## src/rtl/nanov_fetch_pkg.sv

```systemverilog
// Shared types and constants for the nanoV SPI instruction fetch stage.
package nanov_fetch_pkg;

   localparam int unsigned ADDR_BITS    = 24;
   localparam int unsigned WORD_BITS    = 32;
   localparam logic [7:0]  SPI_READ_CMD = 8'h03;

   typedef enum logic [2:0] {
      StDesel,
      StCmd,
      StAddr,
      StData,
      StStall
   } fetch_state_e;

   // Received bit k lands in instr[8*(k/8) + 7 - (k%8)]: byte order kept, bits MSB first.
   function automatic logic [4:0] rx_bit_index(input logic [4:0] k);
      return {k[4:3], ~k[2:0]};
   endfunction

endpackage

```

## src/rtl/nanov_spi_phy.sv

```systemverilog
// SPI mode-0 bit engine: sck phase generation, MOSI shift-out and MISO capture.
module nanov_spi_phy
   import nanov_fetch_pkg::*;
(
   input  logic                 clk_i,
   input  logic                 rst_i,
   input  logic                 abort_i,    // idle the bus: sck low, counters cleared
   input  logic                 start_i,    // load a command frame and drive its first bit
   input  logic [WORD_BITS-1:0] frame_i,
   input  logic                 run_i,      // a transaction is open
   input  logic                 hold_i,     // freeze with sck low, nothing shifts
   input  logic                 spi_miso_i,
   output logic                 spi_sck_o,
   output logic                 spi_mosi_o,
   output logic [4:0]           bit_cnt_o,
   output logic [WORD_BITS-1:0] rx_word_o
);

   logic                 sck_q, sck_d;
   logic                 mosi_q, mosi_d;
   logic [4:0]           cnt_q, cnt_d;
   logic [WORD_BITS-1:0] tx_q, tx_d;
   logic [WORD_BITS-1:0] rx_q, rx_d;

   // Next-state: a low phase is followed by a high phase that samples MISO; the edge
   // leaving the high phase advances the bit and shifts out the next MOSI bit.
   always_comb begin
      sck_d  = sck_q;
      mosi_d = mosi_q;
      cnt_d  = cnt_q;
      tx_d   = tx_q;
      rx_d   = rx_q;
      if (abort_i) begin
         sck_d  = 1'b0;
         mosi_d = 1'b0;
         cnt_d  = '0;
      end else if (start_i) begin
         sck_d  = 1'b0;
         mosi_d = frame_i[WORD_BITS-1];
         tx_d   = {frame_i[WORD_BITS-2:0], 1'b0};
         cnt_d  = '0;
      end else if (run_i && !hold_i) begin
         if (!sck_q) begin
            sck_d                      = 1'b1;
            rx_d[rx_bit_index(cnt_q)]  = spi_miso_i;
         end else begin
            sck_d  = 1'b0;
            cnt_d  = cnt_q + 5'd1;
            mosi_d = tx_q[WORD_BITS-1];
            tx_d   = {tx_q[WORD_BITS-2:0], 1'b0};
         end
      end
   end

   // Bit engine state, synchronous reset.
   always_ff @(posedge clk_i) begin
      if (rst_i) begin
         sck_q  <= 1'b0;
         mosi_q <= 1'b0;
         cnt_q  <= '0;
         tx_q   <= '0;
         rx_q   <= '0;
      end else begin
         sck_q  <= sck_d;
         mosi_q <= mosi_d;
         cnt_q  <= cnt_d;
         tx_q   <= tx_d;
         rx_q   <= rx_d;
      end
   end

   assign spi_sck_o  = sck_q;
   assign spi_mosi_o = mosi_q;
   assign bit_cnt_o  = cnt_q;
   assign rx_word_o  = rx_q;

endmodule

```

## src/rtl/nanov_spi_fetch.sv

```systemverilog
// nanoV instruction fetch: continuous SPI READ stream into a one-word presented slot.
module nanov_spi_fetch
   import nanov_fetch_pkg::*;
#(
   parameter logic [ADDR_BITS-1:0] RESET_ADDR     = 24'h000000,
   parameter int unsigned          CS_HIGH_CYCLES = 2
) (
   input  logic                 clk,
   input  logic                 rst,
   output logic [WORD_BITS-1:0] instr,
   output logic                 instr_valid,
   input  logic                 instr_ready,
   output logic [ADDR_BITS-1:0] pc,
   input  logic                 jump,
   input  logic [ADDR_BITS-1:0] jump_addr,
   output logic                 spi_cs_n,
   output logic                 spi_sck,
   output logic                 spi_mosi,
   input  logic                 spi_miso
);

   localparam logic [ADDR_BITS-1:0] ResetWord = {RESET_ADDR[ADDR_BITS-1:2], 2'b00};
   localparam logic [3:0]           DeselLast = 4'(CS_HIGH_CYCLES - 1);

   fetch_state_e         state_q;
   logic [3:0]           desel_cnt_q;
   logic [ADDR_BITS-1:0] fetch_q;
   logic [ADDR_BITS-1:0] pc_q;
   logic [WORD_BITS-1:0] instr_q;
   logic                 valid_q;
   logic                 cs_n_q;

   logic                 start;
   logic                 abort;
   logic                 run;
   logic                 hold;
   logic [4:0]           bit_cnt;
   logic [WORD_BITS-1:0] rx_word;
   logic                 bit_last;

   // PHY control decoded from the current state.
   always_comb begin
      start    = !jump && (state_q == StDesel) && (desel_cnt_q == DeselLast);
      abort    = jump || ((state_q == StDesel) && !start);
      run      = (state_q != StDesel);
      hold     = (state_q == StStall);
      bit_last = spi_sck && (bit_cnt == 5'd31);
   end

   nanov_spi_phy u_phy (
      .clk_i      (clk),
      .rst_i      (rst),
      .abort_i    (abort),
      .start_i    (start),
      .frame_i    ({SPI_READ_CMD, fetch_q}),
      .run_i      (run),
      .hold_i     (hold),
      .spi_miso_i (spi_miso),
      .spi_sck_o  (spi_sck),
      .spi_mosi_o (spi_mosi),
      .bit_cnt_o  (bit_cnt),
      .rx_word_o  (rx_word)
   );

   // Fetch FSM, presented slot and jump handling; jump overrides everything but reset.
   always_ff @(posedge clk) begin
      if (rst) begin
         state_q     <= StDesel;
         desel_cnt_q <= '0;
         fetch_q     <= ResetWord;
         pc_q        <= ResetWord;
         instr_q     <= '0;
         valid_q     <= 1'b0;
         cs_n_q      <= 1'b1;
      end else if (jump) begin
         state_q     <= StDesel;
         desel_cnt_q <= '0;
         fetch_q     <= {jump_addr[ADDR_BITS-1:2], 2'b00};
         valid_q     <= 1'b0;
         cs_n_q      <= 1'b1;
      end else begin
         if (valid_q && instr_ready) valid_q <= 1'b0;
         unique case (state_q)
            StDesel: begin
               if (desel_cnt_q == DeselLast) begin
                  state_q <= StCmd;
                  cs_n_q  <= 1'b0;
               end else begin
                  desel_cnt_q <= desel_cnt_q + 4'd1;
               end
            end
            StCmd: begin
               if (spi_sck && (bit_cnt == 5'd7)) state_q <= StAddr;
            end
            StAddr: begin
               if (bit_last) state_q <= StData;
            end
            StData: begin
               if (bit_last) begin
                  if (!valid_q || instr_ready) begin
                     instr_q <= rx_word;
                     pc_q    <= fetch_q;
                     valid_q <= 1'b1;
                     fetch_q <= fetch_q + 24'd4;
                  end else begin
                     state_q <= StStall;
                  end
               end
            end
            StStall: begin
               // The slot is always full here, so ready means it frees this edge.
               if (instr_ready) begin
                  instr_q <= rx_word;
                  pc_q    <= fetch_q;
                  valid_q <= 1'b1;
                  fetch_q <= fetch_q + 24'd4;
                  state_q <= StData;
               end
            end
            default: state_q <= StDesel;
         endcase
      end
   end

   assign instr       = instr_q;
   assign instr_valid = valid_q;
   assign pc          = pc_q;
   assign spi_cs_n    = cs_n_q;

endmodule

```

## config.mk

```make
export PLATFORM = asap7
export DESIGN_NAME = nanov_spi_fetch
export DESIGN_NICKNAME = d
export VERILOG_FILES = /design/src/rtl/nanov_fetch_pkg.sv /design/src/rtl/nanov_spi_phy.sv /design/src/rtl/nanov_spi_fetch.sv
export SDC_FILE = /design/constraint.sdc
export NUM_CORES = 1
export LEC_CHECK = 0
export BUFFER_PORTS_ARGS = -buffer_cell BUFx2_ASAP7_75t_R
export CAP_MARGIN = 10
export CORE_MARGIN = 1
export CORE_UTILIZATION = 28
export CORNER = BC
export DETAILED_ROUTE_END_ITERATION = 12
export GPL_TIMING_DRIVEN = 0
export HOLD_SLACK_MARGIN = 6.0
export SETUP_SLACK_MARGIN = 50.0
export SYNTH_ARGS = -nofsm -noshare
export SYNTH_HDL_FRONTEND = slang
export SYNTH_HIERARCHICAL = 1
export SYNTH_MINIMUM_KEEP_SIZE = 0
export SYNTH_SLANG_ARGS = --single-unit
```

## constraint.sdc

```tcl
# times in ps, capacitances in fF
create_clock -name clk -period 420 [get_ports clk]
set_input_delay 84 -clock clk [delete_from_list [all_inputs] [get_ports clk]]
set_output_delay 84 -clock clk [all_outputs]
set_load 1 [all_outputs]
```

Word level (Yosys, flattened, before mapping)

Index checks and enable logic that the tools add are counted.

Add/sub/neg operators: 3
$lt $le $gt $ge: 2
Equality and inequality tests: 17
Mux-type cells: 32
Bitwise logic cells: 6
Reduce and logical (&&, ||, !) cells: 31

Operator list:

| operator              | number |
|---|---|
| $mux 32               | 6 |
| $mux 24               | 7 |
| $pmux 24 s2           | 2 |
| $pmux 32 s2           | 1 |
| $bwmux 32             | 1 |
| $add 24x3->24 const B | 1 |
| $mux 3                | 6 |
| $pmux 3 s5            | 1 |
| $ne 2x2->1 const B    | 6 |
| $reduce_and 4->1      | 3 |
| $ne 3x3->1 const B    | 3 |
| $logic_and 1x1->1     | 8 |
| $eq 3x2->1 const B    | 2 |
| $lt 5x6->1 const B    | 1 |
| $mux 1                | 6 |
| $reduce_and 2->1      | 3 |
| $reduce_and 6->1      | 1 |
| $reduce_bool 2->1     | 3 |
| $reduce_bool 3->1     | 2 |
| $add 5x1->5 const B   | 1 |
| $demux 1 s5           | 1 |
| $eq 5x3->1 const B    | 1 |
| $eq 5x5->1 const B    | 1 |
| $ge 5x1->1 const B    | 1 |
| other kinds (15)      | 23 |

Bits in registers: 160
Input bits: 29
Output and inout bits: 60
Word-level logic and storage cells: 104

Depth between registers and ports, before layout

Gate-level depths: netlist of the first run.

Word-level depth: 8
Depth in mapped cells: 10
Depth with buffers taken out: 7

Cells and area by module

The synthesis of the first run kept the hierarchy.

By module, submodules not included:

| module          | instances | cells each | area each (um^2) | sequential area each (um^2) |
|---|---|---|---|---|
| nanov_spi_fetch | 1         | 503        | 61.848           | 24.786 |
| nanov_spi_phy   | 1         | 378        | 51.642           | 20.412 |

Least setup slack after synthesis of the first run

OpenSTA, ideal clock, no wires.

Path type: input-to-reg
From: input port jump
To: register u_phy.rx_q[0] (netlist: u_phy/rx_word_o[0])
Setup time: 13.8 ps
Arrival: 284.2 ps
Data required time: 406.2 ps
Path slack: 121.9 ps
Cell stages on the path: 10
Path buffers: 5
Cell sequence: BUFx2 INVx1 BUFx2 AND2x2 BUFx6f OR5x1 BUFx6f BUFx6f OR3x1 AOI221x1

Longest elaborated chain between the ends: 8
Elaborated cells on any way between the ends: 9
Classes of those cells: bitwise (2); reduce/logical (7)

RTL lines:

| element                            | line                  | RTL |
|---|---|---|
| start: declaration                 | nanov_spi_fetch.sv:14 | `input logic jump,` |
| $logic_not 1->1 (*)                | nanov_spi_fetch.sv:43 | `start = !jump && (state_q == StDesel) && (desel_cnt_q == DeselLast);` |
| $logic_and 1x1->1 (*) (2 in a row) | nanov_spi_fetch.sv:43 |  |
| via start                          | nanov_spi_fetch.sv:33 | `logic start;` |
| $logic_not 1->1                    | nanov_spi_fetch.sv:44 | `abort = jump \|\| ((state_q == StDesel) && !start);` |
| $logic_and 1x1->1                  | nanov_spi_fetch.sv:44 |  |
| $logic_or 1x1->1                   | nanov_spi_fetch.sv:44 |  |
| $not 1->1 (no line)                | -                     |  |
| $reduce_and 4->1 (no line) (*)     | -                     |  |
| end signal: assignment             | nanov_spi_phy.sv:68   | `rx_q <= rx_d;` |
| end: declaration                   | nanov_spi_phy.sv:23   | `logic [WORD_BITS-1:0] rx_q, rx_d;` |

The timed path passes the listed nets; every way through them passes the cells marked *.
A chain may end at the register's enable or synchronous reset.

Worst setup path after layout of the first run

From: register u_phy.cnt_q[2] (netlist: u_phy/bit_cnt_o[2])
To: register fetch_q[2]

Longest elaborated chain between the ends: 4

RTL lines:

| element                    | line                   | RTL |
|---|---|---|
| start: declaration         | nanov_spi_phy.sv:21    | `logic [4:0] cnt_q, cnt_d;` |
| start signal: assignment   | nanov_spi_phy.sv:66    | `cnt_q <= cnt_d;` |
| $eq 5x5->1                 | nanov_spi_fetch.sv:47  | `bit_last = spi_sck && (bit_cnt == 5'd31);` |
| $logic_and 1x1->1          | nanov_spi_fetch.sv:47  |  |
| $ne 3x3->1 (no line)       | -                      |  |
| $reduce_and 4->1 (no line) | -                      |  |
| end signal: assignment     | nanov_spi_fetch.sv:70  | `fetch_q <= ResetWord;` |
| end signal: assignment     | nanov_spi_fetch.sv:78  | `fetch_q <= {jump_addr[ADDR_BITS-1:2], 2'b00};` |
| end signal: assignment     | nanov_spi_fetch.sv:104 | `fetch_q <= fetch_q + 24'd4;` |
| end: declaration           | nanov_spi_fetch.sv:27  | `logic [ADDR_BITS-1:0] fetch_q;` |

Every way passes these cells.

==> results of run 1 <==
-- state kept, by name, summed over array words and instances (netlist names) --
name	cells
desel_cnt_q	4
fetch_q	22
instr	32
instr_valid	1
pc	22
spi_cs_n	1
state_q	3
u_phy/bit_cnt_o	5
u_phy/rx_word_o	32
u_phy/spi_mosi_o	1
u_phy/spi_sck_o	1
u_phy/tx_q	31
-- power breakdown --
group	leakage (uW)	internal (uW)	switching, uW	total (uW)
Sequential	0.0255	566	10.2	576
Combinational	0.0540	31.3	44.5	75.9
Clock	0.00494	324	226	550
Total	0.0844	921	280	1200
-- stage by stage --
step | power [uW] | hold WS, ps | instances
after CTS | 1210 | 32.6 | 1153
after floorplan | 652 | 34.2 | 891
after global routing | 1230 | 30.3 | 1153
after global placement | 669 | 35.1 | 1121
after detailed placement | 669 | 35.5 | 1121
final | 1200 | 34.9 | 1153
-- final cells by class --
cell class              count  area, um^2
multi-input cells         517        56.4
flip-flops and latches    155        45.2
repair buffers             82        5.98
fillers                  1874         272
tie cells                  12       0.525
inverters                 137        6.01
plain buffers              70        5.79
clock buffers              25        4.81
well taps                 148        4.32
clock inverters             7       0.583
-- Yosys cell counts, drive strengths merged (5+ instances only) --
| cell | instances | area [um^2] |
|---|---|---|
| NOR2 | 61 | 5.51 |
| BUF | 70 | 5.79 |
| OR2 | 46 | 4.02 |
| AOI211 | 6 | 1.05 |
| AO32 | 9 | 1.05 |
| AOI21 | 7 | 0.816 |
| AOI221 | 32 | 6.53 |
| INV | 137 | 6.01 |
| NAND2 | 32 | 2.80 |
| OR4 | 12 | 1.25 |
| OA211 | 90 | 10.5 |
| AND5 | 11 | 1.28 |
| OA21 | 16 | 1.63 |
| OAI21 | 37 | 4.32 |
| AND3 | 17 | 1.49 |
| DFFHQN | 155 | 45.2 |
| XNOR2 | 5 | 0.802 |
| OR3 | 58 | 5.16 |
| AO21 | 39 | 3.41 |
| AND2 | 15 | 1.31 |
| OR5 | 5 | 0.583 |
-- how the worst min path moves through the flow --
stage	startpoint	endpoint	slack (ps)	depth (start not counted)
3_3_place_gp	spi_cs_n	spi_cs_n	35	1
4_1_cts	jump_addr[6]	fetch_q[6]	33	2
3_5_place_dp	spi_cs_n	spi_cs_n	35	1
2_1_floorplan	spi_cs_n	spi_cs_n	34	1
5_1_grt	jump_addr[6]	fetch_q[6]	30	2
6_report	jump_addr[6]	fetch_q[6]	35	2
-- logic make-up (layout without fill, tap and decap cells) --
group / Yosys count / in the layout / share of synthesized area [%]
simple gates: 263 / 263 / 21.3
other cells: 2 / 12 / 0.0771
flops: 155 / 155 / 39.8
buf+inv: 207 / 321 / 10.4
compound gates: 248 / 248 / 27.5
xor+xnor: 6 / 6 / 0.848
-- layout by cell type (no fill, tap or decap), drive strengths merged, types with 4 or more instances in the layout --
| cell | n |
|---|---|
| AO22 | 4 |
| AND2 | 15 |
| NAND2 | 32 |
| OR3 | 58 |
| OR4 | 12 |
| TIELO | 10 |
| OR2 | 46 |
| AND3 | 17 |
| AOI221 | 32 |
| AO21 | 39 |
| AO32 | 9 |
| AOI21 | 7 |
| AOI211 | 6 |
| OA211 | 90 |
| INV | 144 |
| OAI21 | 37 |
| BUF | 177 |
| AND5 | 11 |
| XNOR2 | 5 |
| DFFHQN | 155 |
| NOR2 | 61 |
| OR5 | 5 |
| OA21 | 16 |
-- layer usage --
metal,track usage (%),part of all wire (%),vias up
M7,0,0,-
M6,0,0,0
M5,2.16,3.5,0
M4,1.58,6.2,77
M3,12.0,47,360
M2,15.1,43,4368
M1,-,-,3254
==> results.sh, run 1 <==
export IMPL_ys_warnings_count=33
export IMPL_post_drt_via_cell_ratio=6.99
export IMPL_final_critical_path_setup_slack_ps=140
export IMPL_synth_avg_cell_area_um2=0.129
export IMPL_share_of_final_layout_standard_cells_stronger_than_drive_strength_1_pct=36.8
export IMPL_via_count_of_the_first_global_routing_pass=7383
export IMPL_origin_of_the_worst_setup_path="u_phy/bit_cnt_o[2]"
export IMPL_cts_buffers_inserted=17
export IMPL_clock_skew_ps=4.04
export IMPL_ys_flop_type="DFFHQNx1_ASAP7_75t_R"
export IMPL_vias=8059
export IMPL_postRouteWirelength_um=2500
export IMPL_avgRoutedWirePerCell_um=2.17
export IMPL_drv_cap=0
export IMPL_grt_remaining_overflow=0
export IMPL_power_leakage_uw=0.0844
export IMPL_ctsLongestPathBuffers=2
export IMPL_worstPathBufferInverterCount=2
export IMPL_timing_critical_path_cells="INVx1 -> AND4x1 -> AND5x1 -> OR2x2 -> BUFx2 -> XNOR2x2 -> OA21x2"
export IMPL_timing_critical_path_depth=7
export IMPL_final_util_pct=32.3
export IMPL_vdd_ir_drop_max_uv=3290
export IMPL_final_hold_violation_count=0
export IMPL_setup_tns_ps=0
export IMPL_design_die_area_um2=490
export IMPL_critical_path_slowest_cell="DFFHQNx1_ASAP7_75t_R"
export IMPL_min_period_over_period_pct=66.6
export IMPL_pin_count=89
export IMPL_ctsRootBufferMaster="BUFx4_ASAP7_75t_R"
export IMPL_drtIter0Drc=242
export IMPL_wl_m2_um=1090
export IMPL_synth_seq_cells=155
export IMPL_num_antenna_cells=0
export IMPL_maximum_number_of_pins_on_one_net_before_global_route_repair=17
export IMPL_post_route_drc_count=0
export IMPL_coreArea_um2=401
export IMPL_ys_seq_area_share_pct=39.8
export IMPL_clock_sink_count=155
export IMPL_report_final_setup_viol=0
export IMPL_area_delta_synth_final_pct=14.2
export IMPL_crit_path_start_kind="register"
export IMPL_worst_r2r_path_depth=7
export IMPL_finish_instance_area_um2=130
export IMPL_worst_endpoint_arrival_ps=334
export IMPL_clkSlewWorstSetupHoldPaths_ps=13
export IMPL_initial_utilization_pct=28.3
export IMPL_slew_headroom_pct=78.2
export IMPL_critical_path_max_stage_delay_ps=50
export IMPL_port_buffer_count=82
export IMPL_critPathMaxFanout=10
export IMPL_nets=1021
export IMPL_clock_latency_late_sink_ps=64
export IMPL_pre_cts_setup_slack_ps=93.0
export IMPL_wl_m4_um=155
export IMPL_drt_pass1_iter_count=4
export IMPL_crit_type="register to register"
export IMPL_first_pass_grt_wire_length_um=3920
export IMPL_finalWeightedCongestion=0.562
export IMPL_endpoint_kind="register"
export IMPL_r2r_end="fetch_q[2]"
export IMPL_maxClockFrequency_mhz=3580
export IMPL_cts_post_setup_buffers_inserted=0
export IMPL_postSynth_asyncResetShare_pct=0
export IMPL_hold_class="input pin to register"
export IMPL_core_rowCount=74
export IMPL_hold_fix_buffers_at_cts=0
export IMPL_power_density_nw_per_um2=9270
export IMPL_detailed_placement_wirelength_estimate_um=1850
export IMPL_synth_cell_types=40
export IMPL_cts_tree="built"
export IMPL_post_layout_minimum_cycle_time_ps=280
export IMPL_die_height_um=22.1
export IMPL_die_x_um=22.1
export IMPL_status="finished clean"
export IMPL_worstPathRequired_ps=474
export IMPL_post_cts_resize_count=0
export IMPL_placement_cell_area_um2=124
export IMPL_actual_transition_at_the_worst_max_transition_pin_ps=69.9
export IMPL_postSynthCellCount=881
export IMPL_timing_max_transition_violations_final=0
export IMPL_cell_family_with_the_largest_share_of_critical_path_delay="simple AND/OR/NAND/NOR gates"
export IMPL_endpoint="fetch_q[2]"
export IMPL_cts_htree_levels=4
export IMPL_postRouteAntennaNets=0
export IMPL_grt_usage_pct=6.30
export IMPL_worst_r2r_startpoint="u_phy/bit_cnt_o[2]"
export IMPL_synth_cell_area_um2=113
export IMPL_route_m3_wl_um=1170
export IMPL_rsz0062_at_grt="no"
export IMPL_regToRegSetupSlack_ps=140
No activity file was read; power rests on OpenSTA's default activity.
==> run 2, diff against run 1 <==
clock period = 265 ps   (was 420 ps; I/O delays follow)
==> run 2 against run 1 <==
Clock power rose by 60%. Die area is the same. Critical path depth increased by 3. Sequential share of layout area is 2.6 points lower. Largest cell class unchanged. Combinational power is 82% higher. Global-route usage increased by 0.20 points. Routed wire length grew 8.1%. Sequential power up 59%. Critical endpoint is now u_phy/rx_word_o[19]. Via count increased by 6.5%. Hold slack got worse by 25 ps. Sequential cell count unchanged. Non-clock buffer count up 61.
==> results.sh, run 2 (synthesized netlist as in run 1, its figures left out) <==
export IMPL_power_leakage_uw=0.104
export IMPL_setup_tns_ps=0
export IMPL_maximum_number_of_pins_on_one_net_before_global_route_repair=17
export IMPL_maxClockFrequency_mhz=4160
export IMPL_detailed_placement_wirelength_estimate_um=1880
export IMPL_grt_use_m2_pct=15.8
export IMPL_pin_count=89
export IMPL_multi_input_comb_area_um2=57.6
export IMPL_cell_family_with_the_largest_share_of_critical_path_delay="simple AND/OR/NAND/NOR gates"
export IMPL_timing_critical_path_cells="BUFx6f -> AND2x4 -> AND5x2 -> AND2x4 -> BUFx6f -> OR5x1 -> BUFx6f -> BUFx6f -> OR3x1 -> AOI221x1"
export IMPL_gr_busiest_metal="M2"
export IMPL_drv_cap=0
export IMPL_timing_max_transition_violations_final=0
export IMPL_critical_path_max_stage_delay_ps=37
export IMPL_core_rowCount=74
export IMPL_final_common_cell="DFFHQNx1_ASAP7_75t_R"
export IMPL_grt_remaining_overflow=0
export IMPL_via_count_of_the_first_global_routing_pass=7651
export IMPL_slew_headroom_pct=77.9
export IMPL_coreArea_um2=401
export IMPL_critical_path_slowest_cell="DFFHQNx1_ASAP7_75t_R"
export IMPL_clock_latency_late_sink_ps=64
export IMPL_die_height_um=22.1
export IMPL_cts_tree="built"
export IMPL_area_delta_synth_final_pct=23.9
export IMPL_final_hold_violation_count=0
export IMPL_most_used_cell_along_the_critical_path="BUFx6f_ASAP7_75t_R"
export IMPL_critPathMaxFanout=6
export IMPL_vias=8583
export IMPL_sequential_cell_area_um2=45.3
export IMPL_crit_path_start_kind="register"
export IMPL_endpoint_kind="register"
export IMPL_port_buffer_count=82
export IMPL_drtIter0Drc=170
export IMPL_report_final_setup_viol=0
export IMPL_avgRoutedWirePerCell_um=2.23
export IMPL_postRouteAntennaNets=0
export IMPL_drt_pass1_iter_count=4
export IMPL_design_die_area_um2=490
export IMPL_cts_htree_levels=4
export IMPL_power_density_nw_per_um2=13700
export IMPL_min_period_over_period_pct=90.7
export IMPL_final_util_pct=35.0
export IMPL_die_x_um=22.1
export IMPL_ctsRootBufferMaster="BUFx4_ASAP7_75t_R"
export IMPL_nets=1082
export IMPL_worstPathRequired_ps=314
export IMPL_ctsLongestPathBuffers=2
export IMPL_clock_sink_count=155
export IMPL_final_fill_count=1811
export IMPL_grt_m4_usage_pct=1.87
export IMPL_vdd_ir_drop_max_uv=5080
export IMPL_post_route_drc_count=0
export IMPL_num_antenna_cells=0
export IMPL_worstPathBufferInverterCount=4
export IMPL_initial_utilization_pct=28.3
export IMPL_postRouteWirelength_um=2710
export IMPL_status="finished clean"
export IMPL_grt_usage_pct=6.50
export IMPL_actual_transition_at_the_worst_max_transition_pin_ps=70.8
export IMPL_m3_usage_pct=12.3
export IMPL_total_power_uw=1930
export IMPL_clock_skew_ps=4.63
export IMPL_hold_class="input pin to register"
export IMPL_cts_buffers_inserted=17
export IMPL_clkSlewWorstSetupHoldPaths_ps=12
export IMPL_crit_type="register to register"
export IMPL_rsz0062_at_grt="yes"
export IMPL_first_pass_grt_wire_length_um=4020
export IMPL_worst_endpoint_arrival_ps=290
export IMPL_finalWeightedCongestion=0.571
export IMPL_share_of_final_layout_standard_cells_stronger_than_drive_strength_1_pct=42.9
export IMPL_layout_cells_most_common_list="146 x DFFHQNx1_ASAP7_75t_R, 128 x INVx1_ASAP7_75t_R, 121 x BUFx2_ASAP7_75t_R"
export IMPL_post_drt_via_cell_ratio=7.08
export IMPL_post_layout_minimum_cycle_time_ps=240
## run 2: tightest hold or removal path, stage by stage
cell and delay, ps:
BUFx2_ASAP7_75t_R 13, AOI22x1_ASAP7_75t_R 9, AOI21x1_ASAP7_75t_R 7
## run 2: final cells by class
class,instances,share of cell area [%]
Buffer,70,6.15
Clock buffer,28,3.68
Clock inverter,3,0.176
Inverter,137,4.41
Multi-Input combinational cell,517,41.0
Sequential cell,155,32.2
Tap cell,148,3.07
Tie cell,12,0.373
Timing Repair Buffer,143,8.96
## run 2: what timing repair did
item	CTS	global route
gates resized for setup	60	32
pin swaps	38	23
setup buffers	29	13
hold buffers	3	0
gates cloned	9	7
endpoints found under the hold margin	3	0
endpoints found under the setup margin	139	121
## run 2: metal layers
layer	vias to the layer above	wire, um
M1	3374	-
M2	4690	1140
M3	440	1280
M4	79	202
M5	0	79
M6	0	0
M7	-	0
## run 2: through the flow
stage | hold slack [ps] | instances | setup WS [ps] | instance area, um^2
after floorplan | 34.2 | 891 | 28.5 | 115
after detailed placement | 36.0 | 1121 | 10.3 | 126
after CTS | 7.01 | 1193 | 24.4 | 137
final | 10.2 | 1213 | 24.5 | 141
after global placement | 35.3 | 1121 | 9.66 | 126
after global routing | 6.61 | 1213 | 18.4 | 141
## run 2: report_power, final
group | internal (uW) | switching (uW) | total, uW
clock network | 543 | 339 | 881
registers | 897 | 16.1 | 913
logic | 62.0 | 75.8 | 138
total | 1500 | 430 | 1930
## run 2: final timing paths
check                      from             endpoint  slack, ps  cells after the start
setup reg to reg     state_q[0]  u_phy/rx_word_o[19]         25                     10
hold reg to reg        spi_cs_n             spi_cs_n         36                      1
hold / removal    jump_addr[21]          fetch_q[21]         10                      3
setup / recovery     state_q[0]  u_phy/rx_word_o[19]         25                     10
==> run 3, diff against run 2 <==
PLACE_DENSITY = 0.55   (was not set)
==> run 3 against run 2 <==
Die area unchanged. First-iteration DRC count increased by 16%. Largest cell class unchanged. Sequential share of layout area down 0.47 points. Combinational power increased by 4%.
==> results.sh, run 3 (synthesized netlist as in run 1, its figures left out) <==
export IMPL_coreArea_um2=401
export IMPL_vias=8477
export IMPL_pre_cts_setup_slack_ps=5.37
export IMPL_placed_cells=1121
export IMPL_cell_family_with_the_largest_share_of_critical_path_delay="simple AND/OR/NAND/NOR gates"
export IMPL_final_fill_count=1885
export IMPL_critPathMaxFanout=8
export IMPL_via_count_of_the_first_global_routing_pass=7650
export IMPL_power_leakage_uw=0.107
export IMPL_cts_htree_levels=4
export IMPL_route_m3_wl_um=1320
export IMPL_rsz0062_at_grt="yes"
export IMPL_port_buffer_count=82
export IMPL_maxClockFrequency_mhz=4130
export IMPL_num_antenna_cells=0
export IMPL_final_critical_path_setup_slack_ps=22.8
export IMPL_clock_sink_count=155
export IMPL_clkSlewWorstSetupHoldPaths_ps=12
export IMPL_multi_input_comb_area_um2=57.8
export IMPL_share_of_final_layout_standard_cells_stronger_than_drive_strength_1_pct=43.0
export IMPL_worst_endpoint_arrival_ps=290
export IMPL_grt_usage_pct=6.78
export IMPL_layout_cells_most_common_list="147 x DFFHQNx1_ASAP7_75t_R, 129 x INVx1_ASAP7_75t_R, 119 x BUFx2_ASAP7_75t_R"
export IMPL_hold_class="input pin to register"
export IMPL_detailed_placement_wirelength_estimate_um=1910
export IMPL_critical_path_max_stage_delay_ps=37
export IMPL_regToRegSetupSlack_ps=23
export IMPL_post_layout_minimum_cycle_time_ps=242
export IMPL_endpoint_kind="register"
export IMPL_wl_m4_um=182
export IMPL_design_die_area_um2=490
export IMPL_hold_path_cell_count=3
export IMPL_origin_of_the_worst_setup_path="state_q[1]"
export IMPL_layout_cells_non_filler=1215
export IMPL_post_route_drc_count=0
export IMPL_cts_buffers_inserted=17
export IMPL_crit_path_start_kind="register"
export IMPL_critical_path_slowest_cell="DFFHQNx1_ASAP7_75t_R"
export IMPL_most_used_cell_along_the_critical_path="BUFx6f_ASAP7_75t_R"
export IMPL_crit_type="register to register"
export IMPL_timing_critical_path_cells="BUFx6f -> AND2x4 -> AND5x2 -> AND2x2 -> BUFx6f -> OR5x1 -> BUFx6f -> BUFx6f -> OR3x1 -> AOI221x1"
export IMPL_setup_tns_ps=0
export IMPL_min_period_over_period_pct=91.4
export IMPL_maximum_number_of_pins_on_one_net_before_global_route_repair=17
export IMPL_whs_endpoint="fetch_q[2]"
export IMPL_die_height_um=22.1
export IMPL_pin_count=89
export IMPL_cts_tree="built"
export IMPL_r2r_end="u_phy/rx_word_o[30]"
export IMPL_post_drt_via_cell_ratio=6.98
export IMPL_postRouteWirelength_um=2790
export IMPL_ctsRootBufferMaster="BUFx4_ASAP7_75t_R"
export IMPL_postRouteAntennaNets=0
export IMPL_power_density_nw_per_um2=14000
export IMPL_report_final_setup_viol=0
export IMPL_drtIter0Drc=198
export IMPL_worst_r2r_path_depth=10
export IMPL_area_delta_synth_final_pct=25.7
export IMPL_wl_m2_um=1200
export IMPL_drv_cap=0
export IMPL_worstPathBufferInverterCount=4
export IMPL_sequential_cell_area_um2=45.3
export IMPL_final_common_cell="DFFHQNx1_ASAP7_75t_R"
export IMPL_clock_skew_ps=5.07
export IMPL_slew_headroom_pct=78.7
export IMPL_nets=1086
export IMPL_drt_pass1_iter_count=4
export IMPL_grt_remaining_overflow=0
export IMPL_status="finished clean"
export IMPL_ctsLongestPathBuffers=2
export IMPL_clock_latency_late_sink_ps=64
export IMPL_timing_max_transition_violations_final=0
export IMPL_final_hold_violation_count=0
export IMPL_first_pass_grt_wire_length_um=4160
export IMPL_die_x_um=22.1
export IMPL_finalWeightedCongestion=0.558
export IMPL_actual_transition_at_the_worst_max_transition_pin_ps=68.2
export IMPL_core_rowCount=74
export IMPL_initial_utilization_pct=28.3
export IMPL_avgRoutedWirePerCell_um=2.30
export IMPL_timing_hold_worst_start="jump_addr[2]"
export IMPL_worst_r2r_startpoint="state_q[1]"
export IMPL_worstPathRequired_ps=313
export IMPL_vdd_ir_drop_max_uv=5330
## run 3: worst max path at each step
stage | endpoint | depth (start not counted) | slack [ps]
2_1_floorplan | u_phy/rx_word_o[0] | 10 | 28
3_5_place_dp | fetch_q[2] | 7 | 5
6_report | u_phy/rx_word_o[30] | 10 | 23
3_3_place_gp | fetch_q[2] | 7 | 6
4_1_cts | u_phy/rx_word_o[15] | 10 | 26
5_1_grt | u_phy/rx_word_o[30] | 10 | 16
## run 3: area by class of cell
cell class | instances | area share, %
Timing Repair Buffer | 147 | 9.47
Multi-Input combinational cell | 517 | 40.5
Clock inverter | 2 | 0.102
Inverter | 137 | 4.31
Clock buffer | 27 | 3.97
Tap cell | 148 | 3.02
Tie cell | 12 | 0.368
Sequential cell | 155 | 31.8
Buffer | 70 | 6.52
## run 3: what timing repair did
item                                   CTS  global route
setup endpoints to repair              139           133
pin swaps                               47            35
gates cloned                             7            10
setup buffers                           30            13
endpoints found under the hold margin    5             0
hold buffers                             5             0
gates resized for setup                 53            66
## run 3: report_power, final
part / leakage (uW) / internal, uW / total (uW) / switching [uW]
clock network: 0.00553 / 605 / 948 / 343
logic: 0.0757 / 65.7 / 143 / 76.8
registers: 0.0258 / 897 / 914 / 16.4
total: 0.107 / 1570 / 2000 / 436
## run 3: routing by layer
layer  share of wire, %  GRT usage [%]  up-vias
M4                  6.5           1.71       80
M3                   47           12.9      395
M2                   43           16.4     4622
M7                    0              0        -
M1                    -              -     3380
M6                    0              0        0
M5                  2.9           2.11        0
## run 3: tightest hold or removal path, cell delays in order
cell                delay [ps]
BUFx2_ASAP7_75t_R           10
OA21x2_ASAP7_75t_R          15
OA21x2_ASAP7_75t_R          11
## run 3: through the flow
stage / instance area, um^2 / util, % / hold WS, ps / power [uW]
4_1_cts: 138 / 34.3 / 9.28 / 2010
2_1_floorplan: 115 / - / 34.2 / 1040
5_1_grt: 143 / 35.6 / 11.5 / 2050
3_3_place_gp: 126 / 31.3 / 35.4 / 1060
3_5_place_dp: 126 / 31.3 / 35.6 / 1060
6_report: 143 / 35.6 / 15.4 / 2000
